`config.mk`:
```
export PLATFORM = asap7
export DESIGN_NAME = iz_neuron_core
export DESIGN_NICKNAME = d
export VERILOG_FILES = /design/src/rtl/iz_neuron_core.sv
export SDC_FILE = /design/constraint.sdc
export NUM_CORES = 1
export LEC_CHECK = 0
export BUFFER_PORTS_ARGS = -buffer_cell BUFx2_ASAP7_75t_R
export CORE_MARGIN = 2
export CORE_UTILIZATION = 55
export CORNER = TC
export CTS_CLUSTER_DIAMETER = 20
export DETAILED_ROUTE_END_ITERATION = 12
export PLACE_DENSITY = 0.8
export SLEW_MARGIN = 20
export SYNTH_ARGS = -nofsm -noshare
export SYNTH_HDL_FRONTEND = slang
export SYNTH_SLANG_ARGS = --single-unit
```
`constraint.sdc`:
```
# times in ps, capacitances in fF
create_clock -name clk -period 1760 [get_ports clk]
set_input_delay 176 -clock clk [delete_from_list [all_inputs] [get_ports clk]]
set_output_delay 176 -clock clk [all_outputs]
set_load 1 [all_outputs]
```
`src/rtl/iz_neuron_core.sv`:
```
// Izhikevich neuron integrator: advances (v,u) by one 1 ms step per request,
// sharing a single 16x16 signed multiplier over a four-cycle sequence.
module iz_neuron_core #(
  parameter logic signed [15:0] V_INIT = -16'sd1040,
  parameter logic signed [15:0] U_INIT = -16'sd208,
  parameter logic signed [15:0] V_TH   = 16'sd480
) (
  input  logic               clk,
  input  logic               reset,
  input  logic               enable,
  input  logic               step_en,
  input  logic               params_ready,
  input  logic signed [11:0] param_a,
  input  logic signed [11:0] param_b,
  input  logic signed [11:0] param_c,
  input  logic signed [11:0] param_d,
  input  logic signed [11:0] current_in,
  output logic signed [15:0] v_out,
  output logic signed [15:0] u_out,
  output logic               spike,
  output logic               step_done,
  output logic               busy
);

  typedef enum logic [2:0] {IDLE, CALC_VV, CALC_BV, CALC_AU, UPDATE} state_t;

  localparam logic signed [39:0] V_TH_X   = 40'(V_TH);
  localparam logic signed [39:0] V_OFFSET = 40'sd2240;

  function automatic logic signed [15:0] sat16(input logic signed [39:0] x);
    if (x > 40'sd32767)       return 16'sd32767;
    else if (x < -40'sd32768) return -16'sd32768;
    else                      return x[15:0];
  endfunction

  function automatic logic signed [39:0] sx16(input logic signed [15:0] x);
    return 40'(x);
  endfunction

  function automatic logic signed [39:0] sx12(input logic signed [11:0] x);
    return 40'(x);
  endfunction

  function automatic logic signed [39:0] sx32(input logic signed [31:0] x);
    return 40'(x);
  endfunction

  function automatic logic signed [15:0] sx12_16(input logic signed [11:0] x);
    return 16'(x);
  endfunction

  state_t state_q, state_d;
  logic signed [15:0] v_q, v_d, u_q, u_d;
  logic signed [31:0] p_vv_q, p_vv_d, p_bv_q, p_bv_d, p_au_q, p_au_d;
  logic spike_q, spike_d, step_done_q, step_done_d, busy_q, busy_d;
  logic pr_q, pr_d;

  logic signed [15:0] mul_x, mul_y;
  logic signed [31:0] mul_p;
  logic signed [39:0] v_x, u_x, p_vv_x, sq, bv, diff, du, vn, un;
  logic signed [15:0] un_sat, u_spk;

  // Shared multiplier operand selection and update arithmetic
  always_comb begin
    v_x    = sx16(v_q);
    u_x    = sx16(u_q);
    p_vv_x = sx32(p_vv_q);
    // 0.04 * v^2 in Q4: (v^2 * 41) >> 14, 41 = 32 + 8 + 1
    sq     = ((p_vv_x <<< 5) + (p_vv_x <<< 3) + p_vv_x) >>> 14;
    bv     = sx32(p_bv_q) >>> 8;
    diff   = bv - u_x;
    du     = sx32(p_au_q) >>> 8;
    vn     = v_x + sq + (v_x <<< 2) + v_x + V_OFFSET - u_x + sx12(current_in);
    un     = u_x + du;
    un_sat = sat16(un);
    u_spk  = sat16(sx16(un_sat) + (sx12(param_d) >>> 4));
    mul_x  = v_q;
    mul_y  = v_q;
    case (state_q)
      CALC_BV: mul_x = sx12_16(param_b);
      CALC_AU: begin
        mul_x = sx12_16(param_a);
        // (bv - u) is clamped to the 16-bit multiplier operand range
        mul_y = sat16(diff);
      end
      default: ;
    endcase
    mul_p = mul_x * mul_y;
  end

  // Next-state and register update logic
  always_comb begin
    state_d     = state_q;
    v_d         = v_q;
    u_d         = u_q;
    p_vv_d      = p_vv_q;
    p_bv_d      = p_bv_q;
    p_au_d      = p_au_q;
    spike_d     = 1'b0;
    step_done_d = 1'b0;
    busy_d      = (state_q != IDLE);
    pr_d        = params_ready;
    if (state_q != IDLE && !params_ready) begin
      // Parameters withdrawn mid-step: drop the step, keep v/u
      state_d = IDLE;
    end else begin
      case (state_q)
        IDLE: begin
          if (params_ready && !pr_q) begin
            v_d = sx12_16(param_c);
            u_d = 16'sd0;
          end else if (step_en && params_ready) begin
            state_d = CALC_VV;
          end
        end
        CALC_VV: begin
          p_vv_d  = mul_p;
          state_d = CALC_BV;
        end
        CALC_BV: begin
          p_bv_d  = mul_p;
          state_d = CALC_AU;
        end
        CALC_AU: begin
          p_au_d  = mul_p;
          state_d = UPDATE;
        end
        UPDATE: begin
          state_d     = IDLE;
          step_done_d = 1'b1;
          if (vn >= V_TH_X) begin
            v_d     = sx12_16(param_c);
            u_d     = u_spk;
            spike_d = 1'b1;
          end else begin
            v_d = sat16(vn);
            u_d = un_sat;
          end
        end
        default: state_d = IDLE;
      endcase
    end
  end

  // Control and state registers; the edge detector loads the live level in
  // reset so a params_ready already high at release is not seen as an edge
  always_ff @(posedge clk) begin
    if (reset) begin
      state_q     <= IDLE;
      v_q         <= V_INIT;
      u_q         <= U_INIT;
      spike_q     <= 1'b0;
      step_done_q <= 1'b0;
      busy_q      <= 1'b0;
      pr_q        <= params_ready;
    end else if (enable) begin
      state_q     <= state_d;
      v_q         <= v_d;
      u_q         <= u_d;
      spike_q     <= spike_d;
      step_done_q <= step_done_d;
      busy_q      <= busy_d;
      pr_q        <= pr_d;
    end
  end

  // Product registers, written only in their own sequence state
  always_ff @(posedge clk) begin
    if (enable) begin
      p_vv_q <= p_vv_d;
      p_bv_q <= p_bv_d;
      p_au_q <= p_au_d;
    end
  end

  assign v_out     = v_q;
  assign u_out     = u_q;
  assign spike     = spike_q;
  assign step_done = step_done_q;
  assign busy      = busy_q;

endmodule

```
==> results of run 1 <==
==> cells in the mapped netlist <==
master / number
OAI22x1: 2
NOR3x1: 7
OA222x2: 3
NOR2x1: 243
AOI221x1: 8
OR3x1: 92
AO22x1: 24
OA22x2: 7
BUFx2: 139
XNOR2x1: 3
NAND2x1: 139
OA211x2: 71
INVx1: 559
INVx2: 2
AO31x2: 3
AOI21x1: 43
AO211x2: 12
DFFHQNx1: 119
OR4x1: 34
AO33x2: 1
AO221x1: 41
OA33x2: 2
OA21x2: 125
OA221x2: 2
AND4x1: 27
AO32x1: 22
OA31x2: 7
AO222x2: 1
XNOR2x2: 209
OAI21x1: 23
BUFx3: 5
AND2x2: 129
MAJx2: 98
OR2x2: 153
NAND3x1: 10
AOI22x1: 3
AND3x1: 67
FAx1: 315
BUFx6f: 1
AO21x1: 163
AND5x1: 10
AOI211x1: 10
OR5x1: 4
XOR2x2: 138
==> critical path: cells and delay by family, from the launching register on <==
family,cells,cell delay (ps)
buffers and inverters,3,115
adders and majority gates,4,369
DFF,1,77
and+or+nand+nor,11,410
xor gates and xnor gates,5,216
AOI/OAI and AO/OA,13,407
==> flip-flops by register name, summed over array words and instances (netlist names) <==
name       flops
state_q        3
step_done      1
p_au_q        24
pr_q           1
v_out         16
spike          1
p_bv_q        24
busy           1
p_vv_q        32
u_out         16
==> cell type report <==
| class | count | area share, % |
|---|---|---|
| repair buffers | 114 | 2.368 |
| inverters | 561 | 6.727 |
| multi-input cells | 2251 | 77.32 |
| clock inverters | 9 | 0.3553 |
| well taps | 233 | 1.861 |
| flip-flops and latches | 119 | 9.506 |
| clock buffers | 22 | 1.861 |
==> metrics by stage <==
stage          hold WS [ps]  area (um2)  cells
2_1_floorplan         50.16       352.4   3076
3_3_place_gp          51.42       357.1   3278
3_5_place_dp          52.33       357.1   3278
4_1_cts               52.39       365.2   3309
5_1_grt               53.90       365.2   3309
6_report              52.68       365.2   3309
==> worst max-delay path by stage <==
| stage | to | startpoint | slack [ps] |
|---|---|---|---|
| 6_report | p_bv_q[27] | u_out[2] | 128 |
| 5_1_grt | p_vv_q[30] | u_out[2] | 76 |
| 4_1_cts | p_bv_q[27] | u_out[2] | 155 |
| 3_5_place_dp | p_vv_q[30] | u_out[2] | 163 |
| 3_3_place_gp | p_vv_q[27] | u_out[2] | 171 |
| 2_1_floorplan | p_vv_q[30] | u_out[15] | 354 |
==> logic make-up (layout without fill, tap and decap cells) <==
| group | count (synthesis) | in the layout | share of synthesized area (%) |
|---|---|---|---|
| compound gates | 573 | 573 | 18.86 |
| xor+xnor | 350 | 350 | 15.94 |
| flops | 119 | 119 | 9.848 |
| fa+ha+maj | 413 | 413 | 21.90 |
| simple gates | 915 | 915 | 23.44 |
| buf+inv | 706 | 706 | 10.01 |
==> metal layers <==
layer  global-route usage, %  vias to the layer above  share of wire [%]  wire length (um)
M1                         -                     9209                  -                 -
M2                     26.50                    14708                 34              2666
M3                     22.40                     1980                 50              3927
M4                     2.311                      150                 15              1162
M5                     1.783                        7                2.0               158
M6                         0                        0               0.10                 8
M7                         0                        -                  0                 0
==> results.cfg, run 1 <==
[yosys]
syn_inst = 3076
synth_area_leaders = FAx1 (18%), DFFHQNx1 (9.8%), XNOR2x2 (9.5%)
syn_avg_cell_area_um2 = 0.1145
ys_warn_count = 1
synth_top_cell_by_area = FAx1
ys_seq_elements = 119
synth_top_area_share_pct = 18.25
netlist_area_um2 = 352.4
synth_cell_types = 44
ys_seq_area_share_pct = 9.848
syn_nets = 3456

[layout]
multi_input_comb_area_um2 = 282.4
area_growth_pct = 3.641
final_cell_mix = INVx1 (559), FAx1 (315), NOR2x1 (243)
register_area_um2 = 34.72
final_util_pct = 57.67
drive_gt1_share_pct = 36.05
num-nets-final = 3444
antenna-diode-count = 0
layout_commonest_cell = INVx1
nFillCells = 3307

[worst_hold_path]
whs_endpoint = p_vv_q[6]
hold_depth = 1
hold_start = p_vv_q[6]
hp-class = register to register

[routing]
drtIter0Drc = 636
vias = 26054
antenna_left = 0
dr.pass1.iters = 4
drt-total-wl_um = 7923
wl_per_cell_um = 2.394
drc = 0
vias_per_cell = 7.874

[sta]
rsz0062_at_grt = false
setup_slack_ps = 127.8
worst_pin_slew_ps = 227.5
period_minus_slack_ps = 1632
finalSetupViolations = 0
hold_viol_final = 0
slew_viol_final = 0
skew_ps = 8.024
tns_ps = 0
fmax_mhz = 612.7
period_share_pct = 92.74
slew_headroom_pct = 28.92

[grt]
grt_max_degree = 44
grt_first_pass_wirelength_um = 12260
grt.overflow.total = 0
grt_pass1_vias = 23362
track_usage_pct = 10.94

[worst_setup_path]
max_stage_delay_ps = 142
crit_path_start_kind = register
r2r_cells = 36
r2r_start = u_out[2]
worstSetupEndpointType = register
reg2reg_to = p_bv_q[27]
cpMostUsedCell = FAx1
crit_arrival_ps = 1692
critPathMaxFanout = 22
cp.required_ps = 1819
crit_slowest_cell = FAx1
r2r_slack_ps = 128
crit_type = register to register

[floorplan]
initial_core_util_pct = 55.64
io_pins = 100
core_um2 = 633.2
die-area_um2 = 859.1
die_w_um = 29.31
die_h_um = 29.31
core.rowCount = 93

[clock_tree]
cts-resized-gates = 0
cts_hold_buf = 0
clock_sinks = 119
clk_pin_slew_ps = 13
cts_setup_buffers = 0
clockRootBuffer = BUFx8
clk_path_buf_depth = 2
cts_inserted_buffers = 17
htree_levels = 4
cts_tree = built
clkLatencyLatePin_ps = 81

[placed_design]
io_buffers = 95
hpwlAfterDp_um = 6495
gp_congestion = 0.6252
pre_cts_slack_ps = 163.0

[run]
cap_violations = 0

[outcome]
outcome = complete, no violations
Power of run 1 is left out: the tool's default activity adds up to more than one toggle a clock period on the data nets, which glitch-free logic cannot reach.
==> inputs of run 2 (changes only) <==
--- a/config.mk
+++ b/config.mk
@@ -11,6 +11,7 @@
 export CORNER = TC
 export CTS_CLUSTER_DIAMETER = 20
 export DETAILED_ROUTE_END_ITERATION = 12
+export MAX_ROUTING_LAYER = M5
 export PLACE_DENSITY = 0.8
 export SLEW_MARGIN = 20
 export SYNTH_ARGS = -nofsm -noshare
==> constraint.sdc (replaced) <==
# times in ps, capacitances in fF
create_clock -name clk -period 1569 [get_ports clk]
set_input_delay 156.9 -clock clk [delete_from_list [all_inputs] [get_ports clk]]
set_output_delay 156.9 -clock clk [all_outputs]
set_load 1 [all_outputs]
==> run 2 against run 1 <==
Compared with the run above:
- global-route usage is 3.4 points higher
- non-clock buffer count is 23 higher
- highest routed layer is now M5
- core utilization is 0.28 points higher
==> results.cfg, run 2 (synthesis results as in run 1) <==
[layout]
largest-register = p_vv_q
antenna-diode-count = 0
num-nets-final = 3467
final_cell_mix = INVx1 (559), FAx1 (315), NOR2x1 (243)
area_growth_pct = 4.146
finalInstanceArea_um2 = 367.0
drive_gt1_share_pct = 36.53
largest_reg_flops = 32
layout_commonest_cell = INVx1
final_util_pct = 57.95
largestRegisters = p_vv_q (32), p_au_q (24), p_bv_q (24)

[placed_design]
hpwlAfterDp_um = 6552
placed_area_um2 = 359.0
io_buffers = 95
gp_congestion = 0.7035

[floorplan]
io_pins = 100
core_um2 = 633.2
die-area_um2 = 859.1
die_w_um = 29.31
die_h_um = 29.31
core.rowCount = 93
initial_core_util_pct = 55.64

[routing]
wl_per_cell_um = 2.363
wl_m3_um = 3847
drc = 0
wl_m2_um = 2701
antenna_left = 0
drtIter0Drc = 690
drt-total-wl_um = 7875
highest_layer = M5
vias_per_cell = 7.703
vias = 25666
wl_m4_um = 1160
dr.pass1.iters = 4

[sta]
period_share_pct = 96.24
period_minus_slack_ps = 1510
skew_ps = 10.73
finalSetupViolations = 0
tns_ps = 0
slew_headroom_pct = 30.76
rsz0062_at_grt = false
fmax_mhz = 662.3
hold_viol_final = 0
slew_viol_final = 0
worst_pin_slew_ps = 221.6

[worst_setup_path]
worstSetupEndpoint = p_vv_q[27]
crit_start = u_out[2]
worstSetupEndpointType = register
crit_cells = 36
crit_family = compound AO/OA/AOI/OAI gates
crit_type = register to register
max_stage_delay_ps = 87
cp_num_buf_inv = 4
cpMostUsedCell = FAx1
crit_slowest_cell = FAx1
reg2reg_to = p_vv_q[27]
r2r_cells = 36
critPathMaxFanout = 15
crit_arrival_ps = 1567
r2r_start = u_out[2]
r2r_slack_ps = 59
crit_path_start_kind = register
cp.required_ps = 1626

[clock_tree]
htree_levels = 4
clock_sinks = 119
cts_inserted_buffers = 17
clkLatencyLatePin_ps = 83
clk_path_buf_depth = 2
cts_tree = built
clockRootBuffer = BUFx8
clk_pin_slew_ps = 13

[worst_hold_path]
hold_depth = 1
hold_start = p_vv_q[6]
hp-class = register to register

[outcome]
outcome = complete, no violations

[grt]
grt.overflow.total = 0
track_usage_pct = 14.33
grt_max_degree = 56
grt_first_pass_wirelength_um = 12320
grt_pass1_vias = 23454

[run]
cap_violations = 0
[run 2: changes by cell type in the layout (fill, tap and decap cells not counted)]
cell / change
BUFx4f: +1
BUFx6f: +2
CKINVDCx5p33: -2
BUFx3: +21
INVx3: +1
INVx5: -4
BUFx10: +1
BUFx2: +1
INVx6: +2
[run 2: layout make-up]
class,instances,area (um2)
timing repair buffer,137,10.77
sequential,119,34.72
inverter,561,24.57
clock buffer,25,7.188
tap,233,6.794
multi-input combinational,2251,282.4
clock inverter,6,0.5540
fill,3250,266.3
[run 2: worst min-delay path by stage]
stage and to:
2_1_floorplan p_vv_q[6], 3_3_place_gp p_vv_q[6], 3_5_place_dp p_vv_q[6], 4_1_cts p_vv_q[6]
5_1_grt p_vv_q[6], 6_report p_vv_q[6]
[run 2: routing by layer]
layer,vias up,track usage (%)
M6,0,-
M5,0,1.829
M4,142,3.335
M2,14456,26.15
M3,1824,22.17
M1,9244,-
M7,-,-
[run 2: per-stage QoR]
| stage | hold slack (ps) | instances | worst slack, ps |
|---|---|---|---|
| floorplan | 50.16 | 3076 | 163.3 |
| global placement | 51.28 | 3298 | 28.52 |
| detailed placement | 51.79 | 3298 | 20.12 |
| CTS | 51.88 | 3329 | 12.61 |
| global route | 53.41 | 3332 | 3.995 |
| finish | 51.56 | 3332 | 59.03 |
[run 2: what timing repair did]
action                                  4_1_cts  5_1_grt
endpoints found under the setup margin        0       38
resized for setup                             0        0
setup buffers                                 0        3
hold buffers                                  0        0
Power of run 2 is left out for the same reason.
==> inputs of run 3 (changes only) <==
--- a/config.mk
+++ b/config.mk
@@ -7,12 +7,12 @@
 export LEC_CHECK = 0
 export BUFFER_PORTS_ARGS = -buffer_cell BUFx2_ASAP7_75t_R
 export CORE_MARGIN = 2
-export CORE_UTILIZATION = 55
+export CORE_UTILIZATION = 50
 export CORNER = TC
 export CTS_CLUSTER_DIAMETER = 20
 export DETAILED_ROUTE_END_ITERATION = 12
 export MAX_ROUTING_LAYER = M5
-export PLACE_DENSITY = 0.8
+export PLACE_DENSITY = 0.75
 export SLEW_MARGIN = 20
 export SYNTH_ARGS = -nofsm -noshare
 export SYNTH_HDL_FRONTEND = slang
==> run 3 against run 2 <==
Compared with the run above:
- cell count is 0.12% higher
- register-to-register slack improved by 7 ps
- fmax increased by 0.50%
- global-route usage shrank 0.72 points
- clock skew is 1.8 ps lower
- setup slack improved by 7.5 ps
- hold slack better by 1.3 ps
- via count hardly changed
- highest routed layer unchanged
==> results.cfg, run 3 (synthesis results as in run 1) <==
[placed_design]
gp_congestion = 0.6990
io_buffers = 95
hpwlAfterDp_um = 6773
placed_area_um2 = 358.4

[floorplan]
initial_core_util_pct = 50.85
core.rowCount = 97
die-area_um2 = 933.1
core_um2 = 693.0
die_h_um = 30.55
io_pins = 100
die_w_um = 30.55

[worst_setup_path]
r2r_cells = 36
crit_slowest_cell = FAx1
r2r_slack_ps = 67
crit_path_start_kind = register
cp.required_ps = 1639
r2r_start = u_out[2]
worstSetupEndpointType = register
crit_type = register to register
max_stage_delay_ps = 87
crit_start = u_out[2]
reg2reg_to = p_bv_q[30]
crit_cells = 36
crit_arrival_ps = 1573
critPathMaxFanout = 14
cp_num_buf_inv = 6
crit_family = compound AO/OA/AOI/OAI gates

[routing]
vias = 25691
drc = 0
dr.pass1.iters = 4
drt-total-wl_um = 8165
wl_m4_um = 1062
wl_m3_um = 4068
wl_per_cell_um = 2.448
antenna_left = 0
vias_per_cell = 7.701
drtIter0Drc = 694
wl_m2_um = 2845

[layout]
final_cell_mix = INVx1 (557), FAx1 (315), NOR2x1 (243)
largestRegisters = p_vv_q (32), p_au_q (24), p_bv_q (24)
drive_gt1_share_pct = 36.47
antenna-diode-count = 0
final_util_pct = 52.91
num-nets-final = 3460
area_growth_pct = 4.051
largest_reg_flops = 32
nFillCells = 3648
layout_commonest_cell = INVx1
finalInstanceArea_um2 = 366.6
largest-register = p_vv_q

[sta]
tns_ps = 0
hold_viol_final = 0
skew_ps = 8.979
slew_viol_final = 0
whs_ps = 52.86
slew_headroom_pct = 33.80
period_minus_slack_ps = 1502
rsz0062_at_grt = false
period_share_pct = 95.76
worst_pin_slew_ps = 211.8
finalSetupViolations = 0
fmax_mhz = 665.6

[clock_tree]
cts_inserted_buffers = 17
clkLatencyLatePin_ps = 80
clockRootBuffer = BUFx8
htree_levels = 4
clk_path_buf_depth = 2
clock_sinks = 119
cts_hold_buf = 0
clk_pin_slew_ps = 13
cts_tree = built

[worst_hold_path]
hp-class = register to register
hold_depth = 1
whs_endpoint = p_vv_q[6]
hold_start = p_vv_q[6]

[grt]
grt_pass1_vias = 23169
track_usage_pct = 13.61
grt_first_pass_wirelength_um = 12570
grt_max_degree = 44
grt.overflow.total = 0

[outcome]
outcome = complete, no violations

[run]
cap_violations = 0
==> run 3: cell types whose count changed in the layout (fill, tap and decap cells not counted) <==
cell,previous run,this run
BUFx3,39,35
BUFx10,4,1
BUFx6f,3,0
INVx5,1,4
INVx1,559,557
INVx2,2,4
BUFx2,96,97
BUFx24,2,3
BUFx4f,1,0
INVx3,3,2
INVx6,2,3
==> run 3: through the flow <==
stage,instances,setup slack (ps)
finish,3336,66.51
floorplan,3076,163.3
CTS,3332,49.28
global route,3336,0.7810
global placement,3300,64.76
detailed placement,3300,52.36
==> run 3: repair_timing <==
action / 4_1_cts / 5_1_grt
hold endpoints to repair: 0 / 0
setup buffers: 0 / 4
gates resized for setup: 0 / 2
endpoints found under the setup margin: 0 / 6
==> run 3: routing by layer <==
metal	up-vias	share of wire [%]	GRT usage, %
M7	-	0	-
M6	0	0	-
M5	0	2.3	1.762
M4	118	13	2.494
M3	1679	50	21.69
M2	14657	35	24.65
M1	9237	-	-
==> run 3: worst max path at each step <==
stage	slack [ps]	to
5_1_grt	0.8	p_bv_q[30]
4_1_cts	49	p_bv_q[30]
2_1_floorplan	163	p_vv_q[30]
6_report	67	p_bv_q[30]
3_3_place_gp	65	p_vv_q[30]
3_5_place_dp	52	p_vv_q[30]
==> run 3: area by class of cell <==
type	instances	area, um2	area share (%)
Clock inverter	9	0.9040	0.2466
Multi-Input combinational cell	2251	282.4	77.02
Tap cell	243	7.086	1.933
Clock buffer	23	6.969	1.901
Sequential cell	119	34.72	9.469
Inverter	561	24.60	6.709
Timing Repair Buffer	130	9.987	2.724
Power of run 3 is left out for the same reason.
